### config.mk
export PLATFORM = ihp-sg13g2
export DESIGN_NAME = ifetch_prefetch_buffer
export DESIGN_NICKNAME = d
export VERILOG_FILES = /design/src/rtl/ifetch_prefetch_buffer.sv
export SDC_FILE = /design/constraint.sdc
export NUM_CORES = 1
export LEC_CHECK = 0
export BUFFER_PORTS_ARGS = -buffer_cell sg13g2_buf_4
export CAP_MARGIN = 40
export CORE_MARGIN = 20
export CORE_UTILIZATION = 40
export CTS_BUF_LIST = sg13g2_buf_8
export DETAILED_ROUTE_END_ITERATION = 16
export GPL_TIMING_DRIVEN = 0
export PLACE_DENSITY = 0.58
export SETUP_SLACK_MARGIN = 0.02
export SYNTH_ARGS = -nofsm -noshare
export SYNTH_HDL_FRONTEND = slang
export SYNTH_SLANG_ARGS = --single-unit
### constraint.sdc
create_clock -name clk -period 1.51 [get_ports clk]
set_input_delay 0.151 -clock clk [delete_from_list [all_inputs] [get_ports clk]]
set_output_delay 0.151 -clock clk [all_outputs]
set_load 0.005 [all_outputs]
### src/rtl/ifetch_prefetch_buffer.sv
// Instruction-fetch prefetch buffer: issues sequential word fetches, queues in-order
// responses with their PC and hands them to decode; redirects flush and drop stale data.
module ifetch_prefetch_buffer #(
    parameter int unsigned DEPTH    = 4,
    parameter logic [31:0] RESET_PC = 32'h0000_0000
) (
    input  logic        clk,
    input  logic        rst,
    output logic        mem_req_o,
    output logic [31:0] mem_addr_o,
    input  logic        mem_gnt_i,
    input  logic        mem_rvalid_i,
    input  logic [31:0] mem_rdata_i,
    input  logic        redirect_i,
    input  logic [31:0] redirect_pc_i,
    output logic        instr_valid_o,
    output logic [31:0] instr_o,
    output logic [31:0] instr_pc_o,
    input  logic        instr_ready_i
);

    localparam int unsigned CW = $clog2(DEPTH + 1);
    localparam int unsigned PW = $clog2(DEPTH);
    localparam logic [CW-1:0] C_ZERO  = CW'(0);
    localparam logic [CW-1:0] C_ONE   = CW'(1);
    localparam logic [CW:0]   C_DEPTH = (CW + 1)'(DEPTH);
    localparam logic [PW-1:0] P_ZERO  = PW'(0);
    localparam logic [PW-1:0] P_ONE   = PW'(1);

    logic          r_active;
    logic [31:0]   r_fetch_pc;
    logic [31:0]   r_resp_pc;
    logic [CW-1:0] r_count;
    logic [CW-1:0] r_outstanding;
    logic [CW-1:0] r_discard;
    logic [PW-1:0] r_wptr;
    logic [PW-1:0] r_rptr;
    logic [31:0]   r_fifo_data [DEPTH];
    logic [31:0]   r_fifo_pc   [DEPTH];

    logic [CW:0]   w_occupancy;
    logic          w_credit;
    logic          w_accept;
    logic          w_has_data;
    logic          w_pop;
    logic          w_drop;
    logic          w_push;
    logic [CW-1:0] w_inflight;
    logic [CW-1:0] w_count_nxt;
    logic [31:0]   w_redirect_pc;

    // Credit, handshake decode and in-flight bookkeeping from registered state.
    always_comb begin
        w_occupancy   = {1'b0, r_count} + {1'b0, r_outstanding};
        w_credit      = r_active && (w_occupancy < C_DEPTH);
        w_accept      = w_credit && mem_gnt_i;
        w_has_data    = (r_count != C_ZERO);
        w_pop         = w_has_data && instr_ready_i;
        w_drop        = mem_rvalid_i && (r_discard != C_ZERO);
        w_push        = mem_rvalid_i && (r_discard == C_ZERO);
        // Everything still in flight after this cycle, including a same-cycle grant.
        w_inflight    = r_outstanding + (w_accept ? C_ONE : C_ZERO)
                                      - (mem_rvalid_i ? C_ONE : C_ZERO);
        w_count_nxt   = r_count + (w_push ? C_ONE : C_ZERO) - (w_pop ? C_ONE : C_ZERO);
        w_redirect_pc = redirect_pc_i & 32'hFFFF_FFFC;
    end

    // Output drive; data/PC are forced to zero whenever the FIFO is empty.
    always_comb begin
        mem_req_o     = w_credit;
        mem_addr_o    = r_fetch_pc;
        instr_valid_o = w_has_data;
        if (w_has_data) begin
            instr_o    = r_fifo_data[r_rptr];
            instr_pc_o = r_fifo_pc[r_rptr];
        end else begin
            instr_o    = 32'h0000_0000;
            instr_pc_o = 32'h0000_0000;
        end
    end

    // Fetch/response PCs, counters, FIFO pointers and storage.
    always_ff @(posedge clk) begin
        if (!rst) begin
            r_active      <= 1'b0;
            r_fetch_pc    <= RESET_PC;
            r_resp_pc     <= RESET_PC;
            r_count       <= C_ZERO;
            r_outstanding <= C_ZERO;
            r_discard     <= C_ZERO;
            r_wptr        <= P_ZERO;
            r_rptr        <= P_ZERO;
            for (int i = 0; i < int'(DEPTH); i++) begin
                r_fifo_data[i] <= 32'h0000_0000;
                r_fifo_pc[i]   <= 32'h0000_0000;
            end
        end else begin
            r_active <= 1'b1;
            if (redirect_i) begin
                // Everything in flight becomes stale, including a same-cycle grant.
                r_fetch_pc    <= w_redirect_pc;
                r_resp_pc     <= w_redirect_pc;
                r_count       <= C_ZERO;
                r_wptr        <= P_ZERO;
                r_rptr        <= P_ZERO;
                r_outstanding <= w_inflight;
                r_discard     <= w_inflight;
            end else begin
                if (w_accept) begin
                    r_fetch_pc <= r_fetch_pc + 32'd4;
                end
                r_outstanding <= w_inflight;
                if (w_drop) begin
                    r_discard <= r_discard - C_ONE;
                end
                if (w_push) begin
                    r_fifo_data[r_wptr] <= mem_rdata_i;
                    r_fifo_pc[r_wptr]   <= r_resp_pc;
                    r_wptr              <= r_wptr + P_ONE;
                    r_resp_pc           <= r_resp_pc + 32'd4;
                end
                if (w_pop) begin
                    r_rptr <= r_rptr + P_ONE;
                end
                r_count <= w_count_nxt;
            end
        end
    end

endmodule

# After elaboration in Yosys (flattened, before gate mapping)

Memories as Yosys holds them, arrays and structs flattened. A register that Yosys moved wholly into a read port is not among the register bits.
Cells that the tools add are included.

Register bits: 78
RAM bits: 256
Input bits: 70
Output and inout port bits: 98
Word-level logic and storage cells: 66
Memories: 2

$add $sub $neg: 10
Order comparisons: 1
Multiplexer cells: 28
Bitwise logic cells: 1
Reduce and logical (&&, ||, !) cells: 14

Memories:

| name        | words | width | read ports | clocked after Yosys merged registers in | wr ports | line | RTL |
|---|---|---|---|---|---|---|---|
| r_fifo_data | 4     | 32    | 1          | 1                                       | 4        | 38   | `logic [31:0] r_fifo_data [DEPTH];` |
| r_fifo_pc   | 4     | 32    | 1          | 1                                       | 4        | 39   | `logic [31:0] r_fifo_pc [DEPTH];` |

Operator list:

| kind                                                                 | count |
|---|---|
| 32-bit two-way mux                                                   | 8 |
| 32-bit by 3-bit adder with 32-bit output, second input constant      | 2 |
| 32-bit OR reduction                                                  | 2 |
| 1-bit two-way mux                                                    | 12 |
| 2-bit two-way mux                                                    | 6 |
| 3-bit by 1-bit adder with 3-bit output                               | 2 |
| 3-bit two-way mux                                                    | 2 |
| 2-bit nonzero test                                                   | 3 |
| 3-bit nonzero test                                                   | 2 |
| 3-bit by 1-bit subtractor with 3-bit output                          | 2 |
| 1-bit logical AND                                                    | 5 |
| 2-bit by 1-bit adder with 2-bit output, second input constant        | 2 |
| 3-bit by 3-bit adder with 4-bit output                               | 1 |
| 4-bit by 3-bit < comparator with 1-bit output, second input constant | 1 |
| 3-bit zero test                                                      | 1 |
| 3-bit by 1-bit subtractor with 3-bit output, second input constant   | 1 |
| 2-bit OR reduction                                                   | 1 |
| 1-bit inverter                                                       | 1 |

# Depth between registers and ports, before layout

Gate-level depths: netlist of the first run.

Depth in word-level cells: 8
Mapped depth: 10
Gate-level depth less buffers: 5

# Worst setup path before layout of the first run

OpenSTA, ideal clock, no wires.

Path kind: flip-flop to flip-flop
From: reg r_resp_pc[7]
To: reg r_resp_pc[28]
Library setup time: 0.128 ns
Data arrival time: 1.171 ns
Required time: 1.382 ns
Path slack: 0.210 ns
Stages on the path, launching flop included: 9
Path buffers: 3
Clock period less this slack: 1.300 ns
Path through: dfrbpq_1 > buf_16 > nand4_1 > nor4_2 > buf_8 > nand3_1 > buf_4 > nor4_1 > nor4_2

Word-level cells in the longest chain between the ends: 3

Ends and longest elaborated chain:

| item                                     | line | RTL |
|---|---|---|
| start, declared                          | 32   | `logic [31:0] r_resp_pc;` |
| start signal, assigned                   | 102  | `r_resp_pc <= w_redirect_pc;` |
| start signal, assigned                   | 120  | `r_resp_pc <= r_resp_pc + 32'd4;` |
| 32-bit by 3-bit adder with 32-bit output | 120  |  |
| 32-bit two-way mux                       | 116  | `if (w_push) begin` |
| 32-bit two-way mux                       | 99   | `if (redirect_i) begin` |

Every way passes these cells. The select of a mux whose other input is x is not followed.
A chain may end at the register's enable or synchronous reset.

# Final worst setup path of the first run

From: reg r_resp_pc[8]
To: reg r_resp_pc[17]

The elaborated chain is that of the path after synthesis.

==> flow_summary.ini, run 1 <==
[setup_path]
path_max_fanout = 7
worst_path_max_delay_cell = sg13g2_dfrbpq_1
worst_ep_arrival_time_ns = 1.67
timing.critical_path.buf_inv = 10
cp_data_required_time_ns = 1.69
worst_setup_path_end_kind = register
critPathLaunchType = register
worst-r2r-cell-count = 14
timing.critical_path.depth = 14
cp_common_cell = sg13g2_buf_1
path_class = reg -> reg
crit_path_cell_trace = buf_8 -> and3_1 -> buf_8 -> buf_1 -> buf_1 -> buf_1 -> buf_1 -> buf_1 -> buf_1 -> buf_1 -> buf_1 -> nand4_1 -> xor2_1 -> a21oi_1
crit_family = buffers and inverters
timing.critical_path.slowest_cell_delay_ns = 0.19

[min_path]
hold_path_depth = 3
holdCritPathClass = in -> reg

[yosys]
post_synth_main_area_contributors = sg13g2_dfrbpq_1 51%, sg13g2_nand2_1 9.1%, sg13g2_o21ai_1 8.3%
synth_cells = 1790
synth_most_common_cell = sg13g2_nand2_1
yosys.area.top_type_share_pct = 50.83
post_synth_instance_area_um2 = 31230
syn_area_per_cell_um2 = 17.45
seq_area_frac_synth_pct = 50.83
yosysWarnings = 1
post-synth-top-area-cell = sg13g2_dfrbpq_1
yosys-top-cells-count = 392 x sg13g2_nand2_1, 324 x sg13g2_dfrbpq_1, 284 x sg13g2_o21ai_1, 79 x sg13g2_nand3_1, 77 x sg13g2_inv_1
postSynth.topFlopCell = sg13g2_dfrbpq_1
synth.distinct_cells = 40
ys_ff_latch = 324

[clock_tree]
clk_path_buf_depth = 3
clkSlewWorstSetupHoldPaths_ns = 0.04
cts_made_buffers = 50
clk_root_buffer_cell = sg13g2_buf_8
numClockSinks = 324
clkLatencyLatePin_ns = 0.31
cts-htree-levels = 3
tritoncts = done

[run]
number_of_maximum_capacitance_violations = 0

[die]
chipWidth_um = 319.4
starting_density_of_the_core_pct = 40.58
std_cell_rows = 73
floorplan.die_area_um2 = 102000
core_area_um2 = 76950
num_io_pins = 168
tap_cells = 0
dieHeight_um = 319.4

[sta]
finalMaxSlewViolations = 0
min_period_ns = 1.493
number_of_max_fanout_violations_in_the_final_report = 0
setup_viol_count_final = 0
final.setup.tns_ns = 0
max_freq_mhz = 669.7
hold_viol_final = 0
relative_slew_slack_pct = 86.51
worst_clock_skew_ns = 0.01121
worst-slew-pin-transition_ns = 0.3382
finalHoldWorstSlack_ns = 0.09333
rsz0062_at_grt = true
finalCritPeriodShare_pct = 98.89

[placement]
postPlaceCellArea_um2 = 36820
dpl.hpwl_um = 60650
routabilityCongestion = 0.5324
io_buffer_count = 159
place.detailed.instances = 2402

[power]
p_per_area_nw_per_um2 = 456.8
peakVddDrop_mv = 11.74
lkg_pwr_nw = 2521

[detailed_routing]
antenna_violating_nets_post_route = 0
vias = 14680
drc_errors = 0
postRouteWirelength_um = 79550
drt-vias-per-instance = 5.727
route.detailed.wl_per_inst_um = 31.03
drt_pass1_iterations = 5
drt_iter0_markers = 772

[global_route]
grt_pass1_vias = 15200
grt_antenna_before_repair = 0
globalRouteOverflowTotal = 0
grt.total_usage_pct = 9.969
pin_count_of_the_biggest_net_entering_global_routing = 11
grt_first_pass_wirelength_um = 115500

[finish]
post_layout_nonfiller_instances = 2564
design.final.nets = 2628
antenna_cells_inserted = 0
layout-drive-gt1-share_pct = 20.16
layout.cell_area.non_filler_um2 = 40770
syn_to_final_growth_pct = 30.56

[outcome]
run_status = completed
[layout by cell type, fill, tap and decap left out, drive strengths merged]
cell           n
a21o           8
a21oi         57
a221oi         3
a22oi          2
and2           9
and3          15
and4          14
buf          621
dfrbpq       324
dlygate4sd3   33
inv           79
mux2           2
mux4          62
nand2        394
nand2b         5
nand3         79
nand3b         1
nand4         22
nor2          27
nor2b         74
nor3          31
nor4          29
o21ai        284
or2            8
or3            1
or4            1
tiehi        324
tielo          4
xnor2         29
xor2          22
[routing by layer]
| layer | global-route usage, % | vias to the layer above | routed length [um] |
|---|---|---|---|
| Metal1 | - | 7590 | - |
| Metal4 | 0.2296 | 2 | 2421 |
| Metal3 | 16.84 | 296 | 36980 |
| Metal5 | 0 | - | 1 |
| Metal2 | 23.46 | 6795 | 40150 |
[repair_timing]
action,4_1_cts,5_1_grt
gates resized for setup,185,99
setup buffers,36,51
endpoints found under the setup margin,329,299
endpoints found under the hold margin,120,0
hold buffers,33,0
pin swaps,13,25
[flip-flops by register name, summed over array words and instances (netlist names), named ones only]
| register | count |
|---|---|
| mem_addr_o | 30 |
| r_active | 1 |
| r_count | 3 |
| r_discard | 3 |
| r_fifo_data | 128 |
| r_fifo_pc | 120 |
| r_outstanding | 3 |
| r_resp_pc | 30 |
| r_rptr | 2 |
| r_wptr | 2 |
[area by class of cell]
class | instances | area [um^2]
multi-input combinational | 1179 | 12670
clock inverter | 1 | 10.89
sequential | 324 | 15900
timing repair buffer | 401 | 5456
tie | 328 | 2380
fill | 4299 | 36180
inverter | 78 | 426.4
buffer | 196 | 2586
clock buffer | 57 | 1344
[cell families after synthesis]
| family | share of synthesized area, % |
|---|---|
| flip-flops | 50.83 |
| AO/OA/AOI/OAI | 10.44 |
| XOR/XNOR | 2.371 |
| buffers and inverters | 9.407 |
| multiplexers | 7.687 |
| other | 0.04648 |
| AND/OR/NAND/NOR | 19.22 |
[through the flow]
stage                     setup WS (ns)  utilization [%]  power [mW]
after CTS                      0.001482            51.94       18.63
final                           0.01671            52.98       18.63
after detailed placement        -0.5386            47.85       13.46
after global routing           -0.05507            52.98       19.11
after floorplan                  0.2102                -       12.88
after global placement          -0.1381            46.65       13.37
[power by group]
part | total (mW) | switching, mW | internal [mW]
sequential | 12.0 | 0.0918 | 11.9
combinational | 1.58 | 0.825 | 0.757
clock | 5.08 | 2.29 | 2.78
[worst reg2reg max path, stage by stage (launching register included)]
cell and delay [ns]:
sg13g2_dfrbpq_1 0.19, sg13g2_buf_8 0.08, sg13g2_and3_1 0.15, sg13g2_buf_8 0.10, sg13g2_buf_1 0.07, sg13g2_buf_1 0.07
sg13g2_buf_1 0.07, sg13g2_buf_1 0.07, sg13g2_buf_1 0.07, sg13g2_buf_1 0.06, sg13g2_buf_1 0.06, sg13g2_buf_1 0.07
sg13g2_nand4_1 0.11, sg13g2_xor2_1 0.12, sg13g2_a21oi_1 0.09
[final timing paths]
| kind | slack [ns] | end | startpoint |
|---|---|---|---|
| worst min register to register | 0.29 | r_fifo_data[3][27]$_DFFE_PP_ | r_fifo_data[3][27]$_DFFE_PP_ |
| worst min-delay path | 0.09 | r_resp_pc[25]$_SDFFE_PN0P_ | redirect_pc_i[25] |
| worst max-delay path | 0.02 | r_resp_pc[17]$_SDFFE_PN0P_ | r_resp_pc[8]$_SDFFE_PN0P_ |
| worst max register to register | 0.02 | r_resp_pc[17]$_SDFFE_PN0P_ | r_resp_pc[8]$_SDFFE_PN0P_ |
(Power assumes the default switching activity.)
==> run 2: changes to the inputs <==
--- a/config.mk
+++ b/config.mk
@@ -7,11 +7,11 @@
 export LEC_CHECK = 0
 export BUFFER_PORTS_ARGS = -buffer_cell sg13g2_buf_4
 export CAP_MARGIN = 40
-export CORE_MARGIN = 20
 export CORE_UTILIZATION = 40
 export CTS_BUF_LIST = sg13g2_buf_8
 export DETAILED_ROUTE_END_ITERATION = 16
 export GPL_TIMING_DRIVEN = 0
+export HOLD_SLACK_MARGIN = 0.15
 export PLACE_DENSITY = 0.58
 export SETUP_SLACK_MARGIN = 0.02
 export SYNTH_ARGS = -nofsm -noshare
==> flow_summary.ini, run 2 (synthesized netlist as in run 1, its figures left out) <==
[power]
peakVddDrop_mv = 23.03
internal_power_mw = 15.51
lkg_pwr_nw = 2494
net_switching_power_figure_mw = 3.271
netSwitchingFraction_pct = 17.41
power_frac_clock_pct = 27.2
power.combinational.fraction_pct = 9.0
report.power.total_mw = 18.79
p_per_area_nw_per_um2 = 450.2
sequentialPowerShare_pct = 63.7

[finish]
final_common_cell = sg13g2_nand2_1
design.final.nets = 2641
antenna_cells_inserted = 0
layout.cell_area.non_filler_um2 = 41730
top_regs = r_fifo_data (128), r_fifo_pc (120)
syn_to_final_growth_pct = 33.63
fillerInstances = 4223
largest_reg_flops = 128
layout-drive-gt1-share_pct = 21.54
regArea_um2 = 15900
multiInputGateArea_um2 = 12730
regMostFlops = r_fifo_data
layout.cells.most_common_list = 392 x sg13g2_nand2_1, 324 x sg13g2_tiehi, 309 x sg13g2_dfrbpq_1

[sta]
min_period_ns = 1.506
finalHoldWorstSlack_ns = 0.1935
relative_slew_slack_pct = 87.84
max_freq_mhz = 664.2
number_of_max_fanout_violations_in_the_final_report = 0
finalCritPeriodShare_pct = 99.70
rsz0062_at_grt = true
setup_viol_count_final = 0
worst_clock_skew_ns = 0.01132
worst-slew-pin-transition_ns = 0.3048
finalMaxSlewViolations = 0
hold_viol_final = 0

[die]
num_io_pins = 168
dieHeight_um = 314.4
std_cell_rows = 73
starting_density_of_the_core_pct = 40.58
core_area_um2 = 76950
floorplan.die_area_um2 = 98850
chipWidth_um = 314.4
tap_cells = 0

[detailed_routing]
drt_iter0_markers = 740
drc_errors = 0
drt_pass1_iterations = 4
route.detailed.wl_per_inst_um = 30.62
vias = 14660
drt-vias-per-instance = 5.689
postRouteWirelength_um = 78910
antenna_violating_nets_post_route = 0

[placement]
io_buffer_count = 159
routabilityCongestion = 0.5219
postPlaceCellArea_um2 = 36820
dpl.hpwl_um = 60020

[min_path]
holdCritPathClass = in -> reg

[clock_tree]
clk_path_buf_depth = 3
cts-htree-levels = 3
cts_made_buffers = 50
clkSlewWorstSetupHoldPaths_ns = 0.04
numClockSinks = 324
tritoncts = done
clk_root_buffer_cell = sg13g2_buf_8
clkLatencyLatePin_ns = 0.31

[global_route]
globalRouteOverflowTotal = 0
grt_antenna_before_repair = 0
pin_count_of_the_biggest_net_entering_global_routing = 11
grt_pass1_vias = 15350
grt_first_pass_wirelength_um = 115500
grt.total_usage_pct = 10.30

[outcome]
run_status = completed

[setup_path]
critPathLaunchType = register
cp_data_required_time_ns = 1.68
worst_ep_arrival_time_ns = 1.67
path_max_fanout = 8
worst_setup_path_end_kind = register
path_class = reg -> reg

[run]
number_of_maximum_capacitance_violations = 0
-- run 2: final timing paths --
check | endpoint | startpoint | slack (ns) | depth (start not counted)
max | r_resp_pc[26]$_SDFFE_PN0P_ | r_resp_pc[3]$_SDFFE_PN0P_ | 0.004 | 10
min reg2reg | r_fifo_data[3][4]$_DFFE_PP_ | r_fifo_data[3][4]$_DFFE_PP_ | 0.29 | 2
max reg2reg | r_resp_pc[26]$_SDFFE_PN0P_ | r_resp_pc[3]$_SDFFE_PN0P_ | 0.004 | 10
min | r_resp_pc[26]$_SDFFE_PN0P_ | redirect_pc_i[26] | 0.19 | 3
-- run 2: power groups by stage --
stage	registers (mW)	clock network (mW)	logic, mW
final	12.0	5.12	1.70
after global routing	12.0	5.50	1.84
after CTS	12.0	5.16	1.57
after detailed placement	12.1	0	1.39
after global placement	12.1	0	1.30
after floorplan	12.0	0	0.831
-- run 2: routing by layer --
metal | vias up | global-route usage [%] | part of all wire, % | wire length [um]
Metal1 | 7594 | - | - | -
Metal2 | 6751 | 24.41 | 51 | 40270
Metal3 | 314 | 17.22 | 46 | 36310
Metal4 | 2 | 0.2114 | 2.9 | 2314
Metal5 | - | 0 | 0.0089 | 7
-- run 2: through the flow --
stage                     utilization [%]  worst slack [ns]  setup TNS [ns]  std cells
final                               54.23          0.004457               0       2577
after detailed placement            47.85           -0.6050          -92.37       2402
after floorplan                         -            0.2102               0       2116
after CTS                           52.56         -0.006425        -0.01448       2542
after global routing                54.23          -0.09583          -1.424       2577
after global placement              46.65           -0.1058         -0.8336       2275
-- run 2: what timing repair did --
action / CTS / global route
setup buffers: 30 / 37
endpoints found under the hold margin: 188 / 0
hold buffers: 63 / 0
pin swaps: 9 / 35
endpoints found under the setup margin: 323 / 305
gates resized for setup: 194 / 154
-- run 2: layout make-up --
| cell class | instances | area share, % |
|---|---|---|
| inverters | 78 | 1.022 |
| flip-flops and latches | 324 | 38.10 |
| tie cells | 328 | 5.705 |
| clock buffers | 57 | 3.222 |
| clock inverters | 1 | 0.02609 |
| plain buffers | 199 | 6.835 |
| repair buffers | 411 | 14.59 |
| multi-input cells | 1179 | 30.50 |
-- run 2: worst max-delay path, cell delays in order (launching register included) --
cell             delay (ns)
sg13g2_dfrbpq_2        0.20
sg13g2_buf_16          0.07
sg13g2_nand4_1         0.12
sg13g2_buf_1           0.10
sg13g2_nor4_2          0.20
sg13g2_buf_8           0.13
sg13g2_buf_16          0.07
sg13g2_nand3_1         0.08
sg13g2_buf_4           0.11
sg13g2_mux2_1          0.13
sg13g2_nor4_2          0.13
==> run 3: changes to the inputs <==
--- a/config.mk
+++ b/config.mk
@@ -5,6 +5,7 @@
 export SDC_FILE = /design/constraint.sdc
 export NUM_CORES = 1
 export LEC_CHECK = 0
+export ABC_AREA = 1
 export BUFFER_PORTS_ARGS = -buffer_cell sg13g2_buf_4
 export CAP_MARGIN = 40
 export CORE_UTILIZATION = 40
==> flow_summary.ini, run 3 <==
[setup_path]
critical_path.reg2reg.endpoint = mem_addr_o[31]$_SDFFE_PN0P_
path_max_fanout = 4
worst_setup_path_end_kind = register
cp_data_required_time_ns = 1.69
critPathLaunchType = register
r2r_setup_slack_ns = -0.73
worstReg2RegStart = mem_addr_o[2]$_SDFFE_PN0P_
worst-r2r-cell-count = 22
path_class = reg -> reg
worst_ep_arrival_time_ns = 2.42

[power]
lkg_pwr_nw = 2156
p_per_area_nw_per_um2 = 454.3
report.power.total_mw = 20.11
peakVddDrop_mv = 15.15

[yosys]
synth_cells = 1958
post_synth_instance_area_um2 = 29630
yosys.area.top_type_share_pct = 53.57
ys_ff_latch = 324
yosysWarnings = 1
yosys-top-cells-count = 352 x sg13g2_o21ai_1, 324 x sg13g2_dfrbpq_1, 297 x sg13g2_nand2_1, 234 x sg13g2_inv_1, 231 x sg13g2_a21oi_1
synth.distinct_cells = 29
seq_area_frac_synth_pct = 53.57
synth_most_common_cell = sg13g2_o21ai_1
postSynth.topFlopCell = sg13g2_dfrbpq_1
post_synth_main_area_contributors = sg13g2_dfrbpq_1 54%, sg13g2_o21ai_1 11%, sg13g2_nand2_1 7.3%
post-synth-top-area-cell = sg13g2_dfrbpq_1
syn_area_per_cell_um2 = 15.13

[sta]
number_of_max_fanout_violations_in_the_final_report = 0
hold_viol_final = 0
finalCritPeriodShare_pct = 148.3
final.setup.tns_ns = -28.53
setup_viol_count_final = 261
finalWorstSetupSlack_ns = -0.7296
worst_clock_skew_ns = 0.01556
max_freq_mhz = 446.5
rsz0062_at_grt = true
worst-slew-pin-transition_ns = 0.4562
finalMaxSlewViolations = 0
finalHoldWorstSlack_ns = 0.2347
min_period_ns = 2.240
relative_slew_slack_pct = 81.81

[global_route]
grt_antenna_before_repair = 0
pin_count_of_the_biggest_net_entering_global_routing = 9
grt_first_pass_wirelength_um = 116800
grt.total_usage_pct = 10.78
grt_pass1_vias = 16140
globalRouteOverflowTotal = 0

[placement]
routabilityCongestion = 0.5053
pre_cts_slack_ns = -1.394
dpl.hpwl_um = 60090
io_buffer_count = 160

[clock_tree]
cts_made_buffers = 50
numClockSinks = 324
clkSlewWorstSetupHoldPaths_ns = 0.04
tritoncts = done
clkLatencyLatePin_ns = 0.31
cts-htree-levels = 3
clk_path_buf_depth = 3
clk_root_buffer_cell = sg13g2_buf_8

[finish]
regArea_um2 = 15890
largest_reg_flops = 128
final_common_cell = sg13g2_o21ai_1
syn_to_final_growth_pct = 49.35
layout-drive-gt1-share_pct = 23.85
fillerInstances = 3748
top_regs = r_fifo_data (128), r_fifo_pc (120)
multiInputGateArea_um2 = 11920
layout.cells.most_common_list = 352 x sg13g2_o21ai_1, 324 x sg13g2_tiehi, 312 x sg13g2_dfrbpq_1
regMostFlops = r_fifo_data
antenna_cells_inserted = 0
fin_util_pct = 60.70
design.final.nets = 2911

[detailed_routing]
vias = 16030
route.detailed.wl_per_inst_um = 28.59
drc_errors = 0
postRouteWirelength_um = 81390
drt_pass1_iterations = 5
antenna_violating_nets_post_route = 0
wl_metal4_um = 3696
wl_metal2_um = 41910
dr.max_layer_used = Metal5
drt_iter0_markers = 813
drt-vias-per-instance = 5.632
metal3WireLength_um = 35780

[die]
num_io_pins = 168
std_cell_rows = 71
chipWidth_um = 307.2
core_area_um2 = 72910
starting_density_of_the_core_pct = 40.64
floorplan.die_area_um2 = 94360
dieHeight_um = 307.2
tap_cells = 0

[outcome]
run_status = finished, violations left
failed_checks = negative setup slack

[min_path]
hold_path.startpoint = instr_ready_i
hold_path_depth = 5
hold_path_end = r_rptr[0]$_SDFFE_PP0P_
holdCritPathClass = in -> reg

[run]
number_of_maximum_capacitance_violations = 0
## run 3: cell types whose count changed in the layout (fill, tap and decap cells not counted), sizes merged, moves of 62 or more
cell,previous run,this run
a21oi,57,231
inv,79,239
mux4,62,0
nand2,394,301
nor2,27,104
nor2b,74,3
o21ai,284,352
## run 3: stage by stage
| stage | instances | instance area, um^2 |
|---|---|---|
| 2_1_floorplan | 2284 | 32060 |
| 3_3_place_gp | 2444 | 34390 |
| 3_5_place_dp | 2570 | 35300 |
| 4_1_cts | 2792 | 40650 |
| 5_1_grt | 2847 | 44260 |
| 6_report | 2847 | 44260 |
## run 3: cell type report
class,count,area share (%)
plain buffers,131,5.502
clock buffers,57,3.038
clock inverters,1,0.02460
inverters,238,3.226
multi-input cells,1255,26.94
flip-flops and latches,324,35.91
tie cells,328,5.379
repair buffers,513,19.98
## run 3: how the worst max path moves through the flow
stage | slack [ns] | to | from | cells after the start
finish | -0.73 | mem_addr_o[31]$_SDFFE_PN0P_ | mem_addr_o[2]$_SDFFE_PN0P_ | 22
global route | -1.00 | mem_addr_o[31]$_SDFFE_PN0P_ | mem_addr_o[2]$_SDFFE_PN0P_ | 22
detailed placement | -1.39 | r_fifo_data[0][16]$_SDFFCE_PN0P_ | r_discard[2]$_SDFFE_PN0P_ | 15
global placement | -1.24 | r_resp_pc[31]$_SDFFE_PN0P_ | r_resp_pc[4]$_SDFFE_PN0P_ | 17
CTS | -0.85 | r_resp_pc[31]$_SDFFE_PN0P_ | r_resp_pc[3]$_SDFFE_PN0P_ | 17
floorplan | -0.83 | r_resp_pc[31]$_SDFFE_PN0P_ | r_resp_pc[3]$_SDFFE_PN0P_ | 17
## run 3: cells by family (layout without fill, tap and decap cells)
kind of cell | after synthesis | count (layout) | synth area share, %
other | 2 | 328 | 0.04899
AO/OA/AOI/OAI | 623 | 623 | 19.34
flip-flops | 324 | 324 | 53.57
multiplexers | 33 | 33 | 2.021
AND/OR/NAND/NOR | 573 | 573 | 15.44
XOR/XNOR | 26 | 26 | 1.274
buffers and inverters | 377 | 940 | 8.303
## run 3: worst max-delay path, stage by stage (launching register included)
cell and delay (ns):
sg13g2_dfrbpq_2 0.19, sg13g2_nand2_2 0.05, sg13g2_nor2b_2 0.07, sg13g2_nand2_2 0.06, sg13g2_nor2_2 0.06, sg13g2_nand3_1 0.13, sg13g2_nor2_2 0.09, sg13g2_buf_1 0.08
sg13g2_nand2_2 0.06, sg13g2_nor2b_2 0.05, sg13g2_nand3_1 0.08, sg13g2_buf_4 0.10, sg13g2_nor3_2 0.08, sg13g2_nand4_1 0.17, sg13g2_nor2_2 0.10, sg13g2_nand2_2 0.07
sg13g2_nor2_2 0.06, sg13g2_nand4_1 0.15, sg13g2_nor2_2 0.16, sg13g2_nand4_1 0.11, sg13g2_nand2_1 0.06, sg13g2_nand2_1 0.05, sg13g2_a21oi_1 0.07
## run 3: layer usage
layer	vias up	track usage (%)
Metal5	-	0
Metal4	2	0.3378
Metal3	455	17.50
Metal2	7393	26.09
Metal1	8183	-
## run 3: where the power goes
group | switching (mW) | internal, mW
clock | 2.29 | 2.78
combinational | 1.38 | 1.51
sequential | 0.140 | 12.0
total | 3.81 | 16.3
## run 3: repair_timing
action                                 CTS  global route
endpoints found under the hold margin  179             0
setup buffers                          106           115
cloned                                   0             0
resized for setup                      380           399
setup endpoints to repair              381           374
hold buffers                            64             0
pin swaps                               56            88
